===== src/rtl/adc_capture_writer_pkg.sv =====
// Shared capture/render definitions: FSM encodings, default geometry, sample width.
package adc_capture_writer_pkg;
   localparam int SAMPLE_W   = 12;
   localparam int DEF_DEPTH  = 1280;
   localparam int DEF_ADDR_W = 12;

   localparam logic [1:0] ST_ARM       = 2'd0;
   localparam logic [1:0] ST_WAIT_TRIG = 2'd1;
   localparam logic [1:0] ST_FILL      = 2'd2;
   localparam logic [1:0] ST_FULL      = 2'd3;

   typedef logic signed [SAMPLE_W-1:0] sample_t;
endpackage


===== src/rtl/adc_trigger_detect.sv =====
// Signed rising-edge level trigger holding the previous sample.
// AUTO_TRIGGER_EN adds a WAIT_TRIG timeout that forces a trigger on flat input.
module adc_trigger_detect
   import adc_capture_writer_pkg::*;
#(
   parameter sample_t TRIG_LEVEL   = '0,
   parameter int      AUTO_TIMEOUT = 65535
) (
   input  logic    i_clk,
   input  logic    i_rst_n,
   input  sample_t i_sample,
   input  logic    i_valid,
   input  logic    i_arm,
   input  logic    i_wait,
   output logic    o_trig
);
   sample_t r_prev;
   logic    w_edge;

   assign w_edge = (r_prev < TRIG_LEVEL) && (i_sample >= TRIG_LEVEL);

`ifdef AUTO_TRIGGER_EN
   localparam int TO_W = $clog2(AUTO_TIMEOUT + 1);
   logic [TO_W-1:0] r_to_cnt;
   logic            w_timeout;

   // The strobe that would make the count reach AUTO_TIMEOUT is itself the trigger.
   assign w_timeout = (r_to_cnt == TO_W'(AUTO_TIMEOUT - 1));
   assign o_trig    = i_wait && i_valid && (w_edge || w_timeout);

   always_ff @(posedge i_clk or negedge i_rst_n) begin
      if (!i_rst_n)
         r_to_cnt <= '0;
      else if (!i_wait)
         r_to_cnt <= '0;
      else if (i_valid && !o_trig)
         r_to_cnt <= r_to_cnt + 1'b1;
   end
`else
   logic w_unused_timeout;
   assign w_unused_timeout = ^AUTO_TIMEOUT;
   assign o_trig = i_wait && i_valid && w_edge;
`endif

   always_ff @(posedge i_clk or negedge i_rst_n) begin
      if (!i_rst_n)
         r_prev <= '0;
      else if (i_valid && (i_arm || (i_wait && !o_trig)))
         r_prev <= i_sample;
   end
endmodule


===== src/rtl/adc_capture_writer.sv =====
// Triggered ADC capture into the idle half of a ping-pong BRAM pair; swaps on frame sync.
// Optional AUTO_TRIGGER_EN macro enables the WAIT_TRIG auto-trigger timeout.
module adc_capture_writer
   import adc_capture_writer_pkg::*;
#(
   parameter int      DEPTH        = DEF_DEPTH,
   parameter int      ADDR_W       = DEF_ADDR_W,
   parameter sample_t TRIG_LEVEL   = 12'sd0,
   parameter int      AUTO_TIMEOUT = 65535
) (
   input  logic                CLK104MHZ,
   input  logic                CPU_RESETN,
   input  logic signed [11:0]  ADC_OUT,
   input  logic                ADC_VALID,
   input  logic                FRAME_SYNC,
   output logic                BRAM0_WE,
   output logic                BRAM1_WE,
   output logic [ADDR_W-1:0]   WR_ADDR,
   output logic [11:0]         WR_DATA,
   output logic                activeBRAMselect,
   output logic [1:0]          CAPTURE_STATE
);
   logic [1:0]        r_state;
   logic [ADDR_W-1:0] r_cnt;
   logic              r_sel;
   logic              r_we0;
   logic              r_we1;
   logic [ADDR_W-1:0] r_addr;
   logic [11:0]       r_data;

   logic              w_trig;
   logic              w_accept;
   logic [ADDR_W-1:0] w_wr_addr;
   logic              w_last;

   adc_trigger_detect #(
      .TRIG_LEVEL   (TRIG_LEVEL),
      .AUTO_TIMEOUT (AUTO_TIMEOUT)
   ) u_trig (
      .i_clk    (CLK104MHZ),
      .i_rst_n  (CPU_RESETN),
      .i_sample (ADC_OUT),
      .i_valid  (ADC_VALID),
      .i_arm    (r_state == ST_ARM),
      .i_wait   (r_state == ST_WAIT_TRIG),
      .o_trig   (w_trig)
   );

   // The trigger sample lands at address 0; FILL samples at the running count.
   assign w_accept  = (r_state == ST_WAIT_TRIG && w_trig) ||
                      (r_state == ST_FILL && ADC_VALID);
   assign w_wr_addr = (r_state == ST_FILL) ? r_cnt : '0;
   assign w_last    = (w_wr_addr == ADDR_W'(DEPTH - 1));

   always_ff @(posedge CLK104MHZ or negedge CPU_RESETN) begin
      if (!CPU_RESETN) begin
         r_state <= ST_ARM;
         r_cnt   <= '0;
         r_sel   <= 1'b0;
         r_we0   <= 1'b0;
         r_we1   <= 1'b0;
         r_addr  <= '0;
         r_data  <= '0;
      end else begin
         r_we0 <= 1'b0;
         r_we1 <= 1'b0;
         if (w_accept) begin
            r_we0  <= r_sel;
            r_we1  <= ~r_sel;
            r_addr <= w_wr_addr;
            r_data <= ADC_OUT;
            if (w_last) begin
               r_state <= ST_FULL;
            end else begin
               r_cnt   <= w_wr_addr + 1'b1;
               r_state <= ST_FILL;
            end
         end else begin
            case (r_state)
               ST_ARM:
                  if (ADC_VALID) r_state <= ST_WAIT_TRIG;
               ST_FULL:
                  if (FRAME_SYNC) begin
                     r_sel   <= ~r_sel;
                     r_cnt   <= '0;
                     r_state <= ST_ARM;
                  end
               default: ;
            endcase
         end
      end
   end

   assign BRAM0_WE         = r_we0;
   assign BRAM1_WE         = r_we1;
   assign WR_ADDR          = r_addr;
   assign WR_DATA          = r_data;
   assign activeBRAMselect = r_sel;
   assign CAPTURE_STATE    = r_state;
endmodule


===== config.mk =====
export PLATFORM = ihp-sg13g2
export DESIGN_NAME = adc_capture_writer
export DESIGN_NICKNAME = d
export VERILOG_FILES = /design/src/rtl/adc_capture_writer_pkg.sv /design/src/rtl/adc_trigger_detect.sv /design/src/rtl/adc_capture_writer.sv
export SDC_FILE = /design/constraint.sdc
export NUM_CORES = 1
export LEC_CHECK = 0
export ABC_AREA = 1
export ABC_CLOCK_PERIOD_IN_PS = 1900
export BUFFER_PORTS_ARGS = -buffer_cell sg13g2_buf_2
export CAP_MARGIN = 25
export CORE_UTILIZATION = 45
export CTS_BUF_LIST = sg13g2_buf_8
export DETAILED_ROUTE_END_ITERATION = 10
export GPL_TIMING_DRIVEN = 0
export PLACE_DENSITY = 0.7
export SYNTH_ARGS = -nofsm -noshare
export SYNTH_HDL_FRONTEND = slang
export SYNTH_SLANG_ARGS = --single-unit

===== constraint.sdc =====
create_clock -name CLK104MHZ -period 1.9 [get_ports CLK104MHZ]
set_input_delay 0.38 -clock CLK104MHZ [delete_from_list [all_inputs] [get_ports CLK104MHZ]]
set_output_delay 0.38 -clock CLK104MHZ [all_outputs]
set_load 0.02 [all_outputs]

==> results of run 1 <==
==> report_power, final <==
part | switching [uW] | internal [uW] | total, uW
clock | 231 | 357 | 589
combinational | 454 | 353 | 807
sequential | 96.2 | 1560 | 1650
==> state kept, by name, indices dropped and copies added, names as in the netlist <==
register	flops
r_cnt	12
CAPTURE_STATE	2
WR_DATA	12
BRAM0_WE	1
activeBRAMselect	1
WR_ADDR	12
u_trig.r_prev	1
BRAM1_WE	1
==> final timing paths <==
path                                         startpoint                             to  slack (ps)  cells past startpoint
setup / recovery           CAPTURE_STATE[1]$_DFFE_PN0P_           r_cnt[1]$_DFFE_PN0P_         140                     10
hold / removal                   WR_ADDR[4]$_DFFE_PN0P_         WR_ADDR[4]$_DFFE_PN0P_         280                      2
setup reg to reg           CAPTURE_STATE[1]$_DFFE_PN0P_           r_cnt[1]$_DFFE_PN0P_         140                     10
hold reg to reg                  WR_ADDR[4]$_DFFE_PN0P_         WR_ADDR[4]$_DFFE_PN0P_         280                      2
max in group asynchronous                    CPU_RESETN         WR_DATA[2]$_DFFE_PN0P_        1000                      3
min in group asynchronous                    CPU_RESETN  u_trig.r_prev[11]$_DFFE_PN0P_         510                      2
==> per-layer routing <==
layer / routed length, um / part of all wire, % / global-route usage [%]
Metal5: 0 / 0 / 0
Metal4: 64 / 1.0 / 0
Metal3: 2650 / 42 / 9.53
Metal2: 3560 / 57 / 15.0
==> area by class of cell <==
type | count | share of cell area [%]
buffer | 6 | 1.46
clock buffer | 9 | 5.02
multi-input combinational | 120 | 27.6
timing repair buffer | 66 | 13.3
inverter | 23 | 3.13
clock inverter | 6 | 0.773
sequential | 42 | 48.7
==> metrics by stage <==
stage	util (%)	setup slack (ps)	total power (uW)	std cells	TNS (ps)
2_1_floorplan	-	396	2130	191	0
6_report	58.8	137	3050	272	0
5_1_grt	58.8	-16.1	3210	272	-31.0
3_3_place_gp	52.9	119	2410	235	0
3_5_place_dp	54.3	-115	2460	249	-805
4_1_cts	57.9	42.4	3060	265	0
==> synthesized netlist by cell type <==
cell	instances	area, um2
nand2_1	45	327
dfrbpq_1	42	2060
inv_1	21	114
o21ai_1	16	145
a21oi_1	12	109
mux2_1	12	218
nand3_1	12	109
nor2_1	6	43.5
buf_1	4	29.0
a21o_1	3	38.1
nor2b_1	3	27.2
nand4_1	2	21.8
nor3_2	2	32.7
and2_1	1	9.07
and3_1	1	12.7
buf_2	1	9.07
buf_8	1	23.6
inv_2	1	7.26
inv_4	1	10.9
nand2b_1	1	9.07
nand3b_1	1	12.7
nor4_1	1	10.9
or2_1	1	9.07
xnor2_1	1	14.5
==> timing repair <==
item,4_1_cts,5_1_grt
setup buffers,1,7
hold buffers,0,0
pin swaps,1,4
gates cloned,0,0
endpoints found under the setup margin,8,8
gates resized for setup,2,3
==> logic make-up after synthesis <==
kind of cell              after synthesis  share of synthesized area, %
AOI/OAI and AO/OA                      31                          8.59
xor gates and xnor gates                1                         0.427
buffers and inverters                  29                          5.71
DFF                                    42                          60.5
muxes                                  12                          6.40
and+or+nand+nor                        76                          18.4
==> placed cells by master (no fill, tap or decap) <==
cell / netlist / layout
nor4_2: 0 / 1
nor2b_1: 3 / 3
nor2_1: 6 / 6
and3_1: 1 / 1
mux2_1: 12 / 12
and2_1: 1 / 1
nand3b_1: 1 / 1
dfrbpq_1: 42 / 42
buf_2: 1 / 47
buf_1: 4 / 24
nand2_1: 45 / 43
inv_4: 1 / 1
buf_8: 1 / 10
nand3_1: 12 / 12
nor3_2: 2 / 2
nand2_2: 0 / 2
o21ai_1: 16 / 16
xnor2_1: 1 / 1
nand2b_1: 1 / 1
nand4_1: 2 / 2
inv_2: 1 / 1
a21oi_1: 12 / 12
or2_1: 1 / 1
a21o_1: 3 / 3
inv_1: 21 / 27
==> critical path: stages (launching register included) <==
cell and delay, ps:
dfrbpq_1 250, nand3_1 190, nor3_2 140, nand4_1 250, nor3_2 210, inv_2 70
o21ai_1 180, buf_8 130, buf_2 120, nand2_1 60, o21ai_1 40
==> flow_summary.yaml, run 1 <==
cells_and_area:
  n_antenna_cell: 0
  multi_input_area_um2: 1170
  ff_latch_area_um2: 2060
  syn_to_final_growth_pct: 24.3
  nets: 284
  fill_cells: 397
  drive_gt1_share_pct: 23.5
  fin_area_um2: 4230
sta:
  fin_skew_ps: 3.48
  hold_violations: 0
  worst_pin_slew_ps: 225
  drv_fanout: 0
  max_slew_margin_pct: 91.0
  setup_viol: 0
  period_minus_slack_ps: 1760
  holdWs_ps: 285
  max_freq_mhz: 567
  maxSlewViolCount: 0
  min_period_over_period_pct: 92.8
worst_setup_path:
  end_kind: "flip-flop"
  cp_max_fo: 8
  worstSetupPathType: "reg -> reg"
  cp.required_ps: 1940
  crit_path_start_kind: "flip-flop"
  arrival_ps: 1800
detailed_routing:
  drt_iter0_markers: 27
  wirelength_um: 6280
  final_antenna_net_count: 0
  avgRoutedWirePerCell_um: 23.1
  dr.pass1.iters: 4
  vias: 1510
  avgViaCountPerCell: 5.55
  drc: 0
placed_design:
  globalplace.congestion: 0.445
  place_area_um2: 3900
  place_hpwl_um: 4720
  io_buffer_count: 44
global_route:
  grt_pass1_vias: 1532
  grt_overflow: 0
  antenna_found_initial: 0
  grt_usage_pct: 5.98
  grt_pass1_wl_um: 9600
  grt_max_degree: 9
clock_network:
  cts-buffers-inserted: 9
  clkTransAtPathRegs_ps: 30
  cts_root_buffer: "buf_8"
  cts_max_level: 3
  cts_sinks: 42
  tritoncts: "built"
  insertion_delay_ps: 170
  clockBufferDepth: 2
synthesis:
  yosysUniqueCellTypes: 24
  syn_area_um2: 3400
  synthCells: 191
  yosys_warnings: 1
  syn-num-nets: 207
  syn_area_per_cell_um2: 17.8
  seq_area_frac_synth_pct: 60.5
  synth-seq-cells: 42
floorplanning:
  dieHeight_um: 122
  nWellTaps: 0
  row_count: 22
  dieArea_um2: 14900
  core_area_um2: 7190
  fp.dieW_um: 122
  initial_core_util_pct: 47.3
  ioPinCount: 45
run:
  cap_violations: 0
pwr:
  p_per_area_nw_per_um2: 722
  p_leak_uw: 0.209
  ir_worst_vdd_mv: 4.46
hold_path:
  worstHoldPathType: "reg -> reg"
outcome:
  status: "finished, final reports clean"
Note: power is estimated with default switching activity, not from simulation.
==> run 2, diff against run 1 <==
--- a/config.mk
+++ b/config.mk
@@ -9,11 +9,13 @@
 export ABC_CLOCK_PERIOD_IN_PS = 1900
 export BUFFER_PORTS_ARGS = -buffer_cell sg13g2_buf_2
 export CAP_MARGIN = 25
+export CORE_MARGIN = 25
 export CORE_UTILIZATION = 45
 export CTS_BUF_LIST = sg13g2_buf_8
 export DETAILED_ROUTE_END_ITERATION = 10
 export GPL_TIMING_DRIVEN = 0
 export PLACE_DENSITY = 0.7
+export RECOVER_POWER = 50
 export SYNTH_ARGS = -nofsm -noshare
 export SYNTH_HDL_FRONTEND = slang
 export SYNTH_SLANG_ARGS = --single-unit
==> flow_summary.yaml, run 2 (synthesis gave the netlist of run 1 again) <==
pwr:
  p_seq_share_pct: 54.8
  switching_power_uw: 778
  intPower_uw: 2230
  combPwrFrac_pct: 25.7
  ir_worst_vdd_mv: 4.61
  power.share.clock_pct: 19.5
  p_sw_share_pct: 25.8
  p_leak_uw: 0.210
  p_per_area_nw_per_um2: 720
sta:
  grt_setup_unrepaired: "false"
  drv_fanout: 0
  hold_violations: 0
  fin_skew_ps: 2.31
  period_minus_slack_ps: 1670
  tns_ps: 0
  max_freq_mhz: 599
  setup_viol: 0
  worst_pin_slew_ps: 226
  min_period_over_period_pct: 87.9
  max_slew_margin_pct: 91.0
  maxSlewViolCount: 0
worst_setup_path:
  worstSetupPathType: "reg -> reg"
  critPathMaxStageDelay_ps: 250
  cp_max_fo: 8
  crit_end: "r_cnt[3]$_DFFE_PN0P_"
  reg2reg_to: "r_cnt[3]$_DFFE_PN0P_"
  reg2regPathDepth: 12
  cp_slowest_cell: "dfrbpq_1"
  cp.required_ps: 1940
  crit_chain: "nand2_2 -> inv_1 -> buf_2 -> buf_2 -> nand2_2 -> nor4_2 -> nand2_1 -> o21ai_1 -> buf_8 -> buf_2 -> nand2_1 -> o21ai_1"
  reg2reg_from: "CAPTURE_STATE[1]$_DFFE_PN0P_"
  crit_path_start_kind: "flip-flop"
  startpoint: "CAPTURE_STATE[1]$_DFFE_PN0P_"
  end_kind: "flip-flop"
  arrival_ps: 1710
  crit_top_cell: "buf_2"
  r2r_slack_ps: 230
floorplanning:
  fp.dieW_um: 137
  ioPinCount: 45
  row_count: 22
  nWellTaps: 0
  dieArea_um2: 18700
  core_area_um2: 7190
  dieHeight_um: 137
  initial_core_util_pct: 47.3
global_route:
  grt_pass1_vias: 1503
  grt_pass1_wl_um: 9870
  antenna_found_initial: 0
  grt_overflow: 0
  grt_max_degree: 9
  grt_usage_pct: 4.72
detailed_routing:
  wl_metal3_um: 2690
  vias: 1483
  wirelength_um: 6400
  drt_iter0_markers: 106
  final_antenna_net_count: 0
  dr.pass1.iters: 4
  drc: 0
  wl_metal2_um: 3620
  avgRoutedWirePerCell_um: 23.6
  avgViaCountPerCell: 5.47
  wl_metal4_um: 89
run:
  cap_violations: 0
placed_design:
  globalplace.congestion: 0.490
  place_hpwl_um: 4950
  dp_cells: 249
  io_buffer_count: 44
cells_and_area:
  n_antenna_cell: 0
  multi_input_area_um2: 1170
  final_cells: 271
  syn_to_final_growth_pct: 23.0
  nets: 283
  drive_gt1_share_pct: 16.2
  fill_cells: 391
  ff_latch_area_um2: 2060
  final_cell_mix: "nand2_1 (43), buf_1 (43), dfrbpq_1 (42), inv_1 (27), buf_2 (27)"
clock_network:
  tritoncts: "built"
  clkTransAtPathRegs_ps: 30
  cts_root_buffer: "buf_8"
  insertion_delay_ps: 170
  cts_max_level: 3
  clockBufferDepth: 2
  cts-buffers-inserted: 9
  cts_sinks: 42
outcome:
  status: "finished, final reports clean"
hold_path:
  worstHoldPathType: "reg -> reg"
run 2: cell types whose count changed in the layout (fill, tap and decap cells not counted), sizes merged:
cell  previous run  this run
buf             81        80
run 2: power by group through the flow:
stage / combinational (uW) / sequential [uW] / clock [uW]
floorplan: 350 / 1780 / 0
global placement: 768 / 1650 / 0
detailed placement: 803 / 1660 / 0
CTS: 817 / 1660 / 599
global route: 869 / 1680 / 630
finish: 776 / 1650 / 588
run 2: area by class of cell:
cell class / count / area share [%]
multi-input combinational: 120 / 27.9
clock buffer: 9 / 5.08
clock inverter: 6 / 0.781
timing repair buffer: 65 / 12.4
buffer: 6 / 1.48
sequential: 42 / 49.2
inverter: 23 / 3.17
run 2: worst min path at each step:
stage	startpoint	end	slack, ps	cells past startpoint
3_5_place_dp	WR_ADDR[9]$_DFFE_PN0P_	WR_ADDR[9]$_DFFE_PN0P_	280	2
2_1_floorplan	r_cnt[5]$_DFFE_PN0P_	r_cnt[5]$_DFFE_PN0P_	260	2
6_report	WR_ADDR[9]$_DFFE_PN0P_	WR_ADDR[9]$_DFFE_PN0P_	280	2
5_1_grt	WR_ADDR[9]$_DFFE_PN0P_	WR_ADDR[9]$_DFFE_PN0P_	300	2
3_3_place_gp	WR_ADDR[6]$_DFFE_PN0P_	WR_ADDR[6]$_DFFE_PN0P_	280	2
4_1_cts	WR_ADDR[9]$_DFFE_PN0P_	WR_ADDR[9]$_DFFE_PN0P_	290	2
run 2: critical path: cells and delay by family, from the launching register on:
family,cells,cell delay [ps]
buffers and inverters,5,550
DFF,1,250
AOI/OAI and AO/OA,2,200
and+or+nand+nor,5,540
run 2: metal layers:
layer   part of all wire [%]  vias to the layer above  global-route usage (%)
Metal1                     -                      816                       -
Metal5                     0                        -                       0
Metal3                    42                       20                    7.32
Metal4                   1.4                        0                       0
Metal2                    57                      647                    12.1
run 2: what timing repair did:
item / 4_1_cts / 5_1_grt
resized for setup: 2 / 4
pin swaps: 1 / 2
setup buffers: 1 / 6
endpoints found under the setup margin: 8 / 8
cloned: 0 / 0
hold buffers: 0 / 0
run 2: through the flow:
stage          instance area (um2)  util, %  hold WS [ps]  worst slack, ps  power, uW
3_5_place_dp                  3900     54.3           278             -119       2470
4_1_cts                       4170     58.0           287             28.8       3070
5_1_grt                       4180     58.2           304             63.2       3180
3_3_place_gp                  3800     52.9           276              122       2420
6_report                      4180     58.2           283              231       3010
2_1_floorplan                 3400        -           263              396       2130
==> run 3, diff against run 2 <==
--- a/config.mk
+++ b/config.mk
@@ -14,7 +14,7 @@
 export CTS_BUF_LIST = sg13g2_buf_8
 export DETAILED_ROUTE_END_ITERATION = 10
 export GPL_TIMING_DRIVEN = 0
-export PLACE_DENSITY = 0.7
+export PLACE_DENSITY = 0.68
 export RECOVER_POWER = 50
 export SYNTH_ARGS = -nofsm -noshare
 export SYNTH_HDL_FRONTEND = slang
==> flow_summary.yaml, run 3 (synthesis gave the netlist of run 1 again) <==
floorplanning:
  nWellTaps: 0
  row_count: 22
  core_area_um2: 7190
  dieArea_um2: 18700
  dieHeight_um: 137
  initial_core_util_pct: 47.3
  ioPinCount: 45
  fp.dieW_um: 137
sta:
  min_period_over_period_pct: 91.1
  worst_pin_slew_ps: 224
  hold_violations: 0
  period_minus_slack_ps: 1730
  maxSlewViolCount: 0
  fin_skew_ps: 1.79
  grt_setup_unrepaired: "false"
  drv_fanout: 0
  max_slew_margin_pct: 91.1
  max_freq_mhz: 578
  worst_slack_ps: 170
  setup_viol: 0
cells_and_area:
  syn_to_final_growth_pct: 21.7
  multi_input_area_um2: 1160
  ff_latch_area_um2: 2060
  final_common_cell: "buf_1"
  drive_gt1_share_pct: 13.9
  final_cell_mix: "buf_1 (45), nand2_1 (44), dfrbpq_1 (42), inv_1 (27), buf_2 (21)"
  fill_cells: 408
  n_antenna_cell: 0
  nets: 279
  fin_area_um2: 4140
clock_network:
  tritoncts: "built"
  cts_root_buffer: "buf_8"
  cts-buffers-inserted: 9
  insertion_delay_ps: 170
  cts_max_level: 3
  cts_sinks: 42
  clkTransAtPathRegs_ps: 30
  clockBufferDepth: 2
pwr:
  power_uw: 3000
  ir_worst_vdd_mv: 6.49
  p_leak_uw: 0.209
  p_per_area_nw_per_um2: 724
worst_setup_path:
  cp_slowest_cell: "dfrbpq_1"
  end_kind: "flip-flop"
  arrival_ps: 1770
  cp.required_ps: 1940
  crit_path_start_kind: "flip-flop"
  critPathMaxStageDelay_ps: 260
  critical_path.top_delay_family: "simple AND/OR/NAND/NOR gates"
  cp_max_fo: 8
  worstPathBufferInverterCount: 5
  worstSetupPathType: "reg -> reg"
  crit_chain: "nand2_2 -> inv_1 -> buf_2 -> buf_2 -> nand2_1 -> nor4_2 -> nand2_1 -> o21ai_1 -> buf_8 -> buf_2 -> nand2_1 -> o21ai_1"
detailed_routing:
  wl_metal4_um: 42
  wl_metal3_um: 2730
  final_antenna_net_count: 0
  drt_iter0_markers: 49
  wl_metal2_um: 3670
  wirelength_um: 6440
  dr.pass1.iters: 4
  avgViaCountPerCell: 5.51
  drc: 0
  vias: 1472
  avgRoutedWirePerCell_um: 24.1
global_route:
  grt_max_degree: 9
  antenna_found_initial: 0
  grt_overflow: 0
  grt_pass1_wl_um: 10100
  grt_usage_pct: 4.79
  grt_pass1_vias: 1501
outcome:
  status: "finished, final reports clean"
placed_design:
  dp_slack_ps: -115
  place_hpwl_um: 5110
  globalplace.congestion: 0.484
  place_area_um2: 3900
  io_buffer_count: 44
hold_path:
  worstHoldPathType: "reg -> reg"
run:
  cap_violations: 0
run 3: changes by cell type in the layout (fill, tap and decap cells not counted):
| cell | before | now |
|---|---|---|
| nand2_1 | 43 | 44 |
| nand2_2 | 2 | 1 |
| buf_1 | 43 | 45 |
| buf_2 | 27 | 21 |
run 3: through the flow:
stage	TNS, ps	hold WS, ps	std cells	utilization [%]
4_1_cts	0	287	265	57.9
5_1_grt	0	304	267	57.6
3_5_place_dp	-761	278	249	54.3
2_1_floorplan	0	263	191	-
6_report	0	282	267	57.6
3_3_place_gp	0	276	235	52.9
run 3: path summary, 6_finish.rpt:
check | startpoint | to | slack [ps] | depth (start not counted)
max reg2reg | CAPTURE_STATE[1]$_DFFE_PN0P_ | r_cnt[3]$_DFFE_PN0P_ | 170 | 12
max in group asynchronous | CPU_RESETN | WR_ADDR[8]$_DFFE_PN0P_ | 1000 | 3
min in group asynchronous | CPU_RESETN | WR_DATA[9]$_DFFE_PN0P_ | 560 | 2
min reg2reg | WR_ADDR[0]$_DFFE_PN0P_ | WR_ADDR[0]$_DFFE_PN0P_ | 280 | 2
max | CAPTURE_STATE[1]$_DFFE_PN0P_ | r_cnt[3]$_DFFE_PN0P_ | 170 | 12
min | WR_ADDR[0]$_DFFE_PN0P_ | WR_ADDR[0]$_DFFE_PN0P_ | 280 | 2
run 3: worst register-to-register path, delay by kind of cell (launching register included):
family / cells / stage delay (ps)
buf+inv: 5 / 540
flops: 1 / 260
compound gates: 2 / 200
simple gates: 5 / 620
run 3: metal layers:
metal   GRT usage, %  part of all wire, %
Metal3          7.48                   42
Metal4             0                 0.65
Metal2          12.2                   57
Metal5             0                    0
run 3: what timing repair did:
item                                   in CTS  in global routing
setup endpoints to repair                   8                  8
setup buffers                               1                  2
hold buffers                                0                  0
pin swaps                                   1                  3
gates resized for setup                     2                  2
endpoints found under the hold margin       0                  0
run 3: cell type report:
class	count	share of cell area, %
flip-flops and latches	42	49.7
multi-input cells	120	28.1
repair buffers	61	11.6
clock buffers	9	5.13
inverters	23	3.20
plain buffers	6	1.49
clock inverters	6	0.789
run 3: report_power, final:
group | total [uW] | internal [uW] | switching, uW
logic | 762 | 310 | 452
registers | 1650 | 1560 | 92.6
clock network | 585 | 357 | 228
total | 3000 | 2220 | 773
